### config.mk
export PLATFORM = ihp-sg13g2
export DESIGN_NAME = fht_butterfly
export DESIGN_NICKNAME = d
export VERILOG_FILES = /design/src/rtl/fht_butterfly_pkg.sv /design/src/rtl/fht_butterfly.sv
export SDC_FILE = /design/constraint.sdc
export NUM_CORES = 2
export LEC_CHECK = 0
export BUFFER_PORTS_ARGS = -buffer_cell sg13g2_buf_1
export CAP_MARGIN = 10
export CELL_PAD_IN_SITES_DETAIL_PLACEMENT = 1
export CELL_PAD_IN_SITES_GLOBAL_PLACEMENT = 2
export CORE_MARGIN = 20
export CORE_UTILIZATION = 35
export DETAILED_ROUTE_END_ITERATION = 8
export GPL_TIMING_DRIVEN = 0
export PLACE_DENSITY = 0.8
export SYNTH_ARGS = -nofsm -noshare
export SYNTH_HDL_FRONTEND = slang
export SYNTH_SLANG_ARGS = --single-unit
### constraint.sdc
create_clock -name iCLK -period 4.92 [get_ports iCLK]
set_clock_uncertainty 0.1 [all_clocks]
set_input_delay 0.492 -clock iCLK [delete_from_list [all_inputs] [get_ports iCLK]]
set_output_delay 0.492 -clock iCLK [all_outputs]
set_load 0.1 [all_outputs]
### src/rtl/fht_butterfly_pkg.sv
`default_nettype none
// ============================================================================
//  Module      : fht_butterfly_pkg
//  Description : Shared constants and helpers for the FHT butterfly datapath.
//  Revision    : 1.0 - initial release
// ============================================================================
package fht_butterfly_pkg;

    // Default data and twiddle widths
    localparam int c_D_BIT_DEF      = 16;
    localparam int c_W_BIT_DEF      = 16;

    // Twiddle unit: MAX_W represents 1.0, HALF_W_MAX is the rounding offset
    localparam int c_HALF_W_MAX_DEF = 8192;
    localparam int c_MAX_W_DEF      = 2 * c_HALF_W_MAX_DEF;

    // Right shift that divides by MAX_W
    localparam int c_SHIFT_DEF      = $clog2(c_MAX_W_DEF);

    // Clamp a signed value into the signed range of 'bits' bits.
    // Operates on a 64-bit container so callers of any width <= 64 can use it.
    function automatic logic signed [63:0] sat_signed(
        input logic signed [63:0] v,
        input int unsigned        bits
    );
        logic signed [63:0] hi;
        logic signed [63:0] lo;
        hi = (64'sd1 <<< (bits - 1)) - 64'sd1;
        lo = -(64'sd1 <<< (bits - 1));
        if (v > hi)
            return hi;
        else if (v < lo)
            return lo;
        else
            return v;
    endfunction

endpackage
`default_nettype wire

### src/rtl/fht_butterfly.sv
`default_nettype none
// ============================================================================
//  Module      : fht_butterfly
//  Description : Two-stage pipelined radix-2 FHT butterfly. Stage 1 rotates
//                (x1, x2) by the twiddle and rounds; stage 2 forms x0 +/- rot,
//                halves with rounding and saturates to the data range.
//  Revision    : 1.0 - initial release
// ============================================================================
module fht_butterfly
    import fht_butterfly_pkg::*;
#(
    parameter int D_BIT      = c_D_BIT_DEF,
    parameter int W_BIT      = c_W_BIT_DEF,
    parameter int HALF_W_MAX = c_HALF_W_MAX_DEF
) (
    input  logic                    iCLK,
    input  logic                    iRESET,
    input  logic signed [D_BIT-1:0] iX_0,
    input  logic signed [D_BIT-1:0] iX_1,
    input  logic signed [D_BIT-1:0] iX_2,
    input  logic signed [W_BIT-1:0] iSIN,
    input  logic signed [W_BIT-1:0] iCOS,
    output logic signed [D_BIT-1:0] oY_0,
    output logic signed [D_BIT-1:0] oY_1
);

    localparam int c_MAX_W = 2 * HALF_W_MAX;
    localparam int c_SHIFT = $clog2(c_MAX_W);
    localparam int c_PW    = D_BIT + W_BIT;      // single product width
    localparam int c_SW    = D_BIT + W_BIT + 1;  // product-sum width
    localparam int c_RW    = D_BIT + 2;          // rotated value width
    localparam int c_OW    = D_BIT + 3;          // add/sub width

    // ---------------- stage 1: rotation and rounding ----------------
    logic signed [c_PW-1:0] w_p_cos;
    logic signed [c_PW-1:0] w_p_sin;
    logic signed [c_SW-1:0] w_sum;
    logic signed [c_SW-1:0] w_rnd;
    logic signed [c_SW-1:0] w_shf;
    logic signed [c_RW-1:0] w_rot;
    logic signed [c_RW-1:0] r_rot;

    assign w_p_cos = iCOS * iX_1;
    assign w_p_sin = iSIN * iX_2;
    assign w_sum   = {w_p_cos[c_PW-1], w_p_cos} + {w_p_sin[c_PW-1], w_p_sin};
    // Adding half a unit then flooring rounds halves toward +inf
    assign w_rnd   = w_sum + $signed(c_SW'(HALF_W_MAX));
    assign w_shf   = w_rnd >>> c_SHIFT;
    // |rot| <= sqrt(2)*2^(D_BIT-1), so the low D_BIT+2 bits hold it exactly
    assign w_rot   = w_shf[c_RW-1:0];

    // ---------------- stage 2: add/sub, halve, saturate ----------------
    logic signed [c_OW-1:0] w_x0_ext;
    logic signed [c_OW-1:0] w_rot_ext;
    logic signed [c_OW-1:0] w_s0;
    logic signed [c_OW-1:0] w_s1;
    logic signed [c_OW-1:0] w_h0;
    logic signed [c_OW-1:0] w_h1;
    logic signed [63:0]     w_sat0;
    logic signed [63:0]     w_sat1;
    logic signed [D_BIT-1:0] r_y0;
    logic signed [D_BIT-1:0] r_y1;

    assign w_x0_ext  = {{3{iX_0[D_BIT-1]}}, iX_0};
    assign w_rot_ext = {r_rot[c_RW-1], r_rot};
    assign w_s0      = w_x0_ext + w_rot_ext;
    assign w_s1      = w_x0_ext - w_rot_ext;
    // (s + 1) >>> 1 halves with round-half-up
    assign w_h0      = (w_s0 + $signed(c_OW'(1))) >>> 1;
    assign w_h1      = (w_s1 + $signed(c_OW'(1))) >>> 1;
    assign w_sat0    = sat_signed({{(64-c_OW){w_h0[c_OW-1]}}, w_h0}, D_BIT);
    assign w_sat1    = sat_signed({{(64-c_OW){w_h1[c_OW-1]}}, w_h1}, D_BIT);

    // Stage 1 register: rounded rotation of (x1, x2)
    always_ff @(posedge iCLK or negedge iRESET) begin
        if (!iRESET)
            r_rot <= '0;
        else
            r_rot <= w_rot;
    end

    // Stage 2 registers: saturated, halved sum and difference
    always_ff @(posedge iCLK or negedge iRESET) begin
        if (!iRESET) begin
            r_y0 <= '0;
            r_y1 <= '0;
        end else begin
            r_y0 <= w_sat0[D_BIT-1:0];
            r_y1 <= w_sat1[D_BIT-1:0];
        end
    end

    assign oY_0 = r_y0;
    assign oY_1 = r_y1;

endmodule
`default_nettype wire

After elaboration in Yosys (flattened, before gate mapping)
Index checks and enable logic that the tools add are counted.
{"block": "totals", "register_bits": 50, "inputBits": 82, "out_inout_bits": 32}
{"block": "op_classes", "addsub": 6, "mul": 2, "n_lt_le_gt_ge": 4, "mux": 4}
{"operator": "$mul A16 B16 Y32", "count": 2}
{"operator": "$mux W16", "count": 4}
{"operator": "$add A19 B2 Y19 const B", "count": 2}
{"operator": "$gt A18 B16 Y1 const B", "count": 2}
{"operator": "$lt A18 B16 Y1 const B", "count": 2}
{"operator": "$add A32 B15 Y32 const B", "count": 1}
{"operator": "$add A32 B32 Y32", "count": 1}
{"operator": "$add A16 B18 Y19", "count": 1}
{"operator": "$sub A16 B18 Y19", "count": 1}

Logic depth before layout (Yosys ltp)
{"block": "depth", "ltp_word": 5, "mapped_depth": 39, "mapped_depth_nobuf": 30}

Least setup slack after synthesis
No wires, ideal clock.
{"block": "synth_timing", "path_type": "in2reg", "startpoint": "in iX_2[1]", "endpoint": "reg r_rot[17]", "setup_ps": 123, "t_arrival_ps": 4302, "path_slack_ps": 394, "stages": 36, "n_path_buf": 6, "cell_sequence": "buf_8 > buf_16 > buf_16 > buf_16 > nand2_1 > xor2_1 > xnor2_1 > xor2_1 > xnor2_1 > xor2_1 > xor2_1 > xnor2_1 > buf_8 > xor2_1 > xnor2_1 > buf_4 > xnor2_1 > xor2_1 > xnor2_1 > a221oi_1 > o21ai_1 > a21oi_1 > o21ai_1 > a21oi_2 > o21ai_1 > a21oi_2 > o21ai_1 > a21oi_2 > o21ai_1 > a21oi_2 > o21ai_1 > and2_1 > o21ai_1 > a21oi_1 > o21ai_1 > xnor2_1"}
{"block": "synth_between", "elab_chain_cells": 3}
{"element": "from (decl)", "line_no": "fht_butterfly.sv:20", "text": "input logic signed [D_BIT-1:0] iX_2,"}
{"element": "$mul A16 B16 Y32", "line_no": "fht_butterfly.sv:44", "text": "assign w_p_sin = iSIN * iX_2;"}
{"element": "$add A32 B32 Y32", "line_no": "fht_butterfly.sv:45", "text": "assign w_sum = {w_p_cos[c_PW-1], w_p_cos} + {w_p_sin[c_PW-1], w_p_sin};"}
{"element": "$add A32 B15 Y32", "line_no": "fht_butterfly.sv:47", "text": "assign w_rnd = w_sum + $signed(c_SW'(HALF_W_MAX));"}
{"element": "via w_rnd[31]", "line_no": "fht_butterfly.sv:38", "text": "logic signed [c_SW-1:0] w_rnd;"}
{"element": "to (signal assigned)", "line_no": "fht_butterfly.sv:79", "text": "r_rot <= w_rot;"}
{"element": "to (decl)", "line_no": "fht_butterfly.sv:41", "text": "logic signed [c_RW-1:0] r_rot;"}
The timed path passes the listed nets, and every way through them passes these cells.

Worst setup path in the final report
{"block": "layout_timing", "startpoint": "in iX_1[6]", "endpoint": "reg r_rot[11]"}
{"block": "layout_between", "elab_chain_cells": 3}
{"element": "from (decl)", "line_no": "fht_butterfly.sv:19", "text": "input logic signed [D_BIT-1:0] iX_1,"}
{"element": "$mul A16 B16 Y32", "line_no": "fht_butterfly.sv:43", "text": "assign w_p_cos = iCOS * iX_1;"}
{"element": "$add A32 B32 Y32", "line_no": "fht_butterfly.sv:45"}
{"element": "$add A32 B15 Y32", "line_no": "fht_butterfly.sv:47"}
{"element": "via w_rnd[25]", "line_no": "fht_butterfly.sv:38"}
The timed path passes the listed nets, and every way through them passes these cells.

==> impl_metrics.ini <==
[timing]
max_freq_mhz = 189
final_max_slew_viol_count = 0
tightest_slew_ns = 0.648
finalCritPeriodShare_pct = 108
fin_crit_ns = 5.30
drv_fanout = 0
relSlewSlack_pct = 74.2
hold_violations = 0
setup_viol = 10
rsz0062_at_grt = yes
final.setup.worst_slack_ns = -0.382

[final_layout]
instances_no_fill = 6204
area_growth_pct = 15.1
layout.nets = 6282
n_fill_cell = 13000
drive_above_1_share_pct = 11.5
fin_area_um2 = 68000
antenna_cells = 0
finish.utilization_pct = 40.9

[run]
cap_viol_max_count = 0

[worst_setup_path]
r2r-start = r_rot[1]$_DFF_PN0_
required_ns = 4.86
rr_endpoint = oY_0[5]$_DFF_PN0_
r2r.worst_path.cells = 36
worstPathMaxFanout = 8
cpPeakStageDelay_ns = 0.28
cpMaxStageDelayCell = o21ai_1
crit_type = in2reg
cp.arrival_ns = 5.24
r2r_slack_ns = 0.48
setup.worst_path.end_class = flop
crit_path_start_kind = input pin

[routing]
drt-initial-drc-count = 2183
drt-wirelength-per-cell_um = 29.9
vias = 38600
firstDrtPassIters = 5
routed_via_density = 6.22
wl_mm = 185
drc = 0
ant_nets = 0

[min_path]
holdPathEnd = oY_0[0]$_DFF_PN0_
hold_path.class = reg2reg
hp-start = r_rot[0]$_DFF_PN0_
hold_depth = 4

[floorplanning]
die_x_um = 451
io_pins = 114
start_util_pct = 35.6
die-area_um2 = 203000
taps = 0
core_um2 = 166000
die_h_um = 451
rows = 107

[clock_network]
clock-sinks = 50
clk_latency_ns = 0.16
cts_hold_buf = 0
cts_tree = built
numCtsBuffers = 9
cts-root-buf = buf_16
clock_path_buffers = 2
path_clk_slew_ns = 0.02
cts_max_level = 3

[yosys]
ys_seq_elements = 50
synth_area_leader_cell = xnor2_1
synth-main-ff-cell = dfrbpq_1
synthTopCellsByArea = xnor2_1 22%, nand2_1 11%, o21ai_1 9.1%
yosys.area.top_type_share_pct = 22.4
synth_area_um2 = 59000
synthTopCellsByCount = 912 x xnor2_1, 899 x nand2_1, 595 x o21ai_1, 396 x nor2_1, 368 x a21oi_1
synth.distinct_cells = 38
yosysWarnings = 1
syn_area_per_cell_um2 = 10.8
synth_cells = 5457
syn_nets = 5539
synth_most_common_cell = xnor2_1
ys_seq_area_share_pct = 4.15

[grt]
grt_pass1_wl_mm = 272
grt_max_degree = 9
antenna_found_initial = 1
gr-usage-all-layers_pct = 11.3
grt_pass1_vias = 38000
gr-total-overflow = 0

[placed_design]
post_dp_cell_area_um2 = 61100
hpwlAfterDp_mm = 156
port_buffers = 45
gp_congestion = 0.484
dp_cells = 5746

[outcome]
status = finished, violations left
violations = negative setup slack
## cell families after synthesis
kind of cell / after synthesis / synth area share, %
AOI/OAI and AO/OA: 1291 / 21.7
xor gates and xnor gates: 1206 / 29.7
buffers and inverters: 680 / 12.5
DFF: 50 / 4.15
muxes: 28 / 0.894
and+or+nand+nor: 2202 / 31.1
## worst max path at each step
| stage | start | to | slack [ns] | depth (start not counted) |
|---|---|---|---|---|
| finish | iX_1[6] | r_rot[11]$_DFF_PN0_ | -0.38 | 41 |
| global route | iX_2[3] | r_rot[11]$_DFF_PN0_ | -0.85 | 39 |
| CTS | iSIN[3] | r_rot[11]$_DFF_PN0_ | -0.33 | 39 |
| detailed placement | iX_2[1] | r_rot[17]$_DFF_PN0_ | -1.66 | 38 |
| global placement | iX_2[4] | r_rot[17]$_DFF_PN0_ | -1.00 | 34 |
| floorplan | iX_2[1] | r_rot[17]$_DFF_PN0_ | 0.39 | 36 |
## cell type report
| class | instances | area [um2] | share of cell area, % |
|---|---|---|---|
| inverters | 143 | 811 | 1.19 |
| flip-flops and latches | 50 | 2450 | 3.60 |
| clock buffers | 9 | 408 | 0.601 |
| plain buffers | 523 | 7090 | 10.4 |
| clock inverters | 6 | 32.7 | 0.0480 |
| multi-input cells | 4727 | 49700 | 73.1 |
| repair buffers | 746 | 7520 | 11.1 |
## through the flow
| step | setup WS, ns | TNS [ns] | hold WS, ns |
|---|---|---|---|
| 3_5_place_dp | -1.66 | -20.37 | 0.352 |
| 5_1_grt | -0.847 | -7.05 | 0.393 |
| 6_report | -0.382 | -2.37 | 0.370 |
| 2_1_floorplan | 0.394 | 0 | 0.302 |
| 3_3_place_gp | -1.00 | -8.49 | 0.336 |
| 4_1_cts | -0.328 | -1.05 | 0.359 |
## layer usage
layer | global-route usage (%) | wire length [um]
Metal4 | 0.351 | 7350
Metal2 | 27.8 | 97000
Metal5 | 0 | 94
Metal3 | 18.0 | 80900
## flip-flops by register name, indices dropped and copies added, names as in the netlist
register / count
oY_0: 16
oY_1: 16
r_rot: 18
## timing repair
item | 4_1_cts | 5_1_grt
pin swaps | 278 | 155
setup buffers | 351 | 122
gates resized for setup | 426 | 79
setup endpoints to repair | 18 | 43
## cell usage in the layout (no fill, tap or decap), types with 9 or more instances in the layout
| master | Yosys | final |
|---|---|---|
| a21o_1 | 141 | 141 |
| a21oi_1 | 368 | 339 |
| a21oi_2 | 12 | 41 |
| a221oi_1 | 55 | 55 |
| a22oi_1 | 120 | 120 |
| and2_1 | 129 | 127 |
| and3_1 | 29 | 29 |
| and4_1 | 20 | 18 |
| buf_1 | 262 | 717 |
| buf_16 | 14 | 66 |
| buf_2 | 102 | 267 |
| buf_4 | 65 | 108 |
| buf_8 | 94 | 120 |
| dfrbpq_1 | 50 | 50 |
| inv_1 | 141 | 141 |
| mux2_1 | 27 | 27 |
| nand2_1 | 899 | 860 |
| nand2_2 | 14 | 53 |
| nand2b_1 | 117 | 117 |
| nand3_1 | 124 | 124 |
| nand3b_1 | 14 | 14 |
| nand4_1 | 100 | 100 |
| nor2_1 | 396 | 378 |
| nor2_2 | 5 | 23 |
| nor2b_1 | 94 | 90 |
| nor3_1 | 85 | 76 |
| nor3_2 | 0 | 9 |
| o21ai_1 | 595 | 595 |
| or2_1 | 121 | 121 |
| or3_1 | 33 | 33 |
| xnor2_1 | 912 | 912 |
| xor2_1 | 294 | 294 |
## worst max-delay path: cells and delay by family
kind                   cells  cell delay, ns
XOR/XNOR                   2            0.23
AO/OA/AOI/OAI             16            2.19
buffers and inverters     14            1.36
multiplexers               1            0.11
AND/OR/NAND/NOR            8            0.86
Power is left out: the tool's default activity adds up to more than one toggle a clock period on the data nets, which glitch-free logic cannot reach.
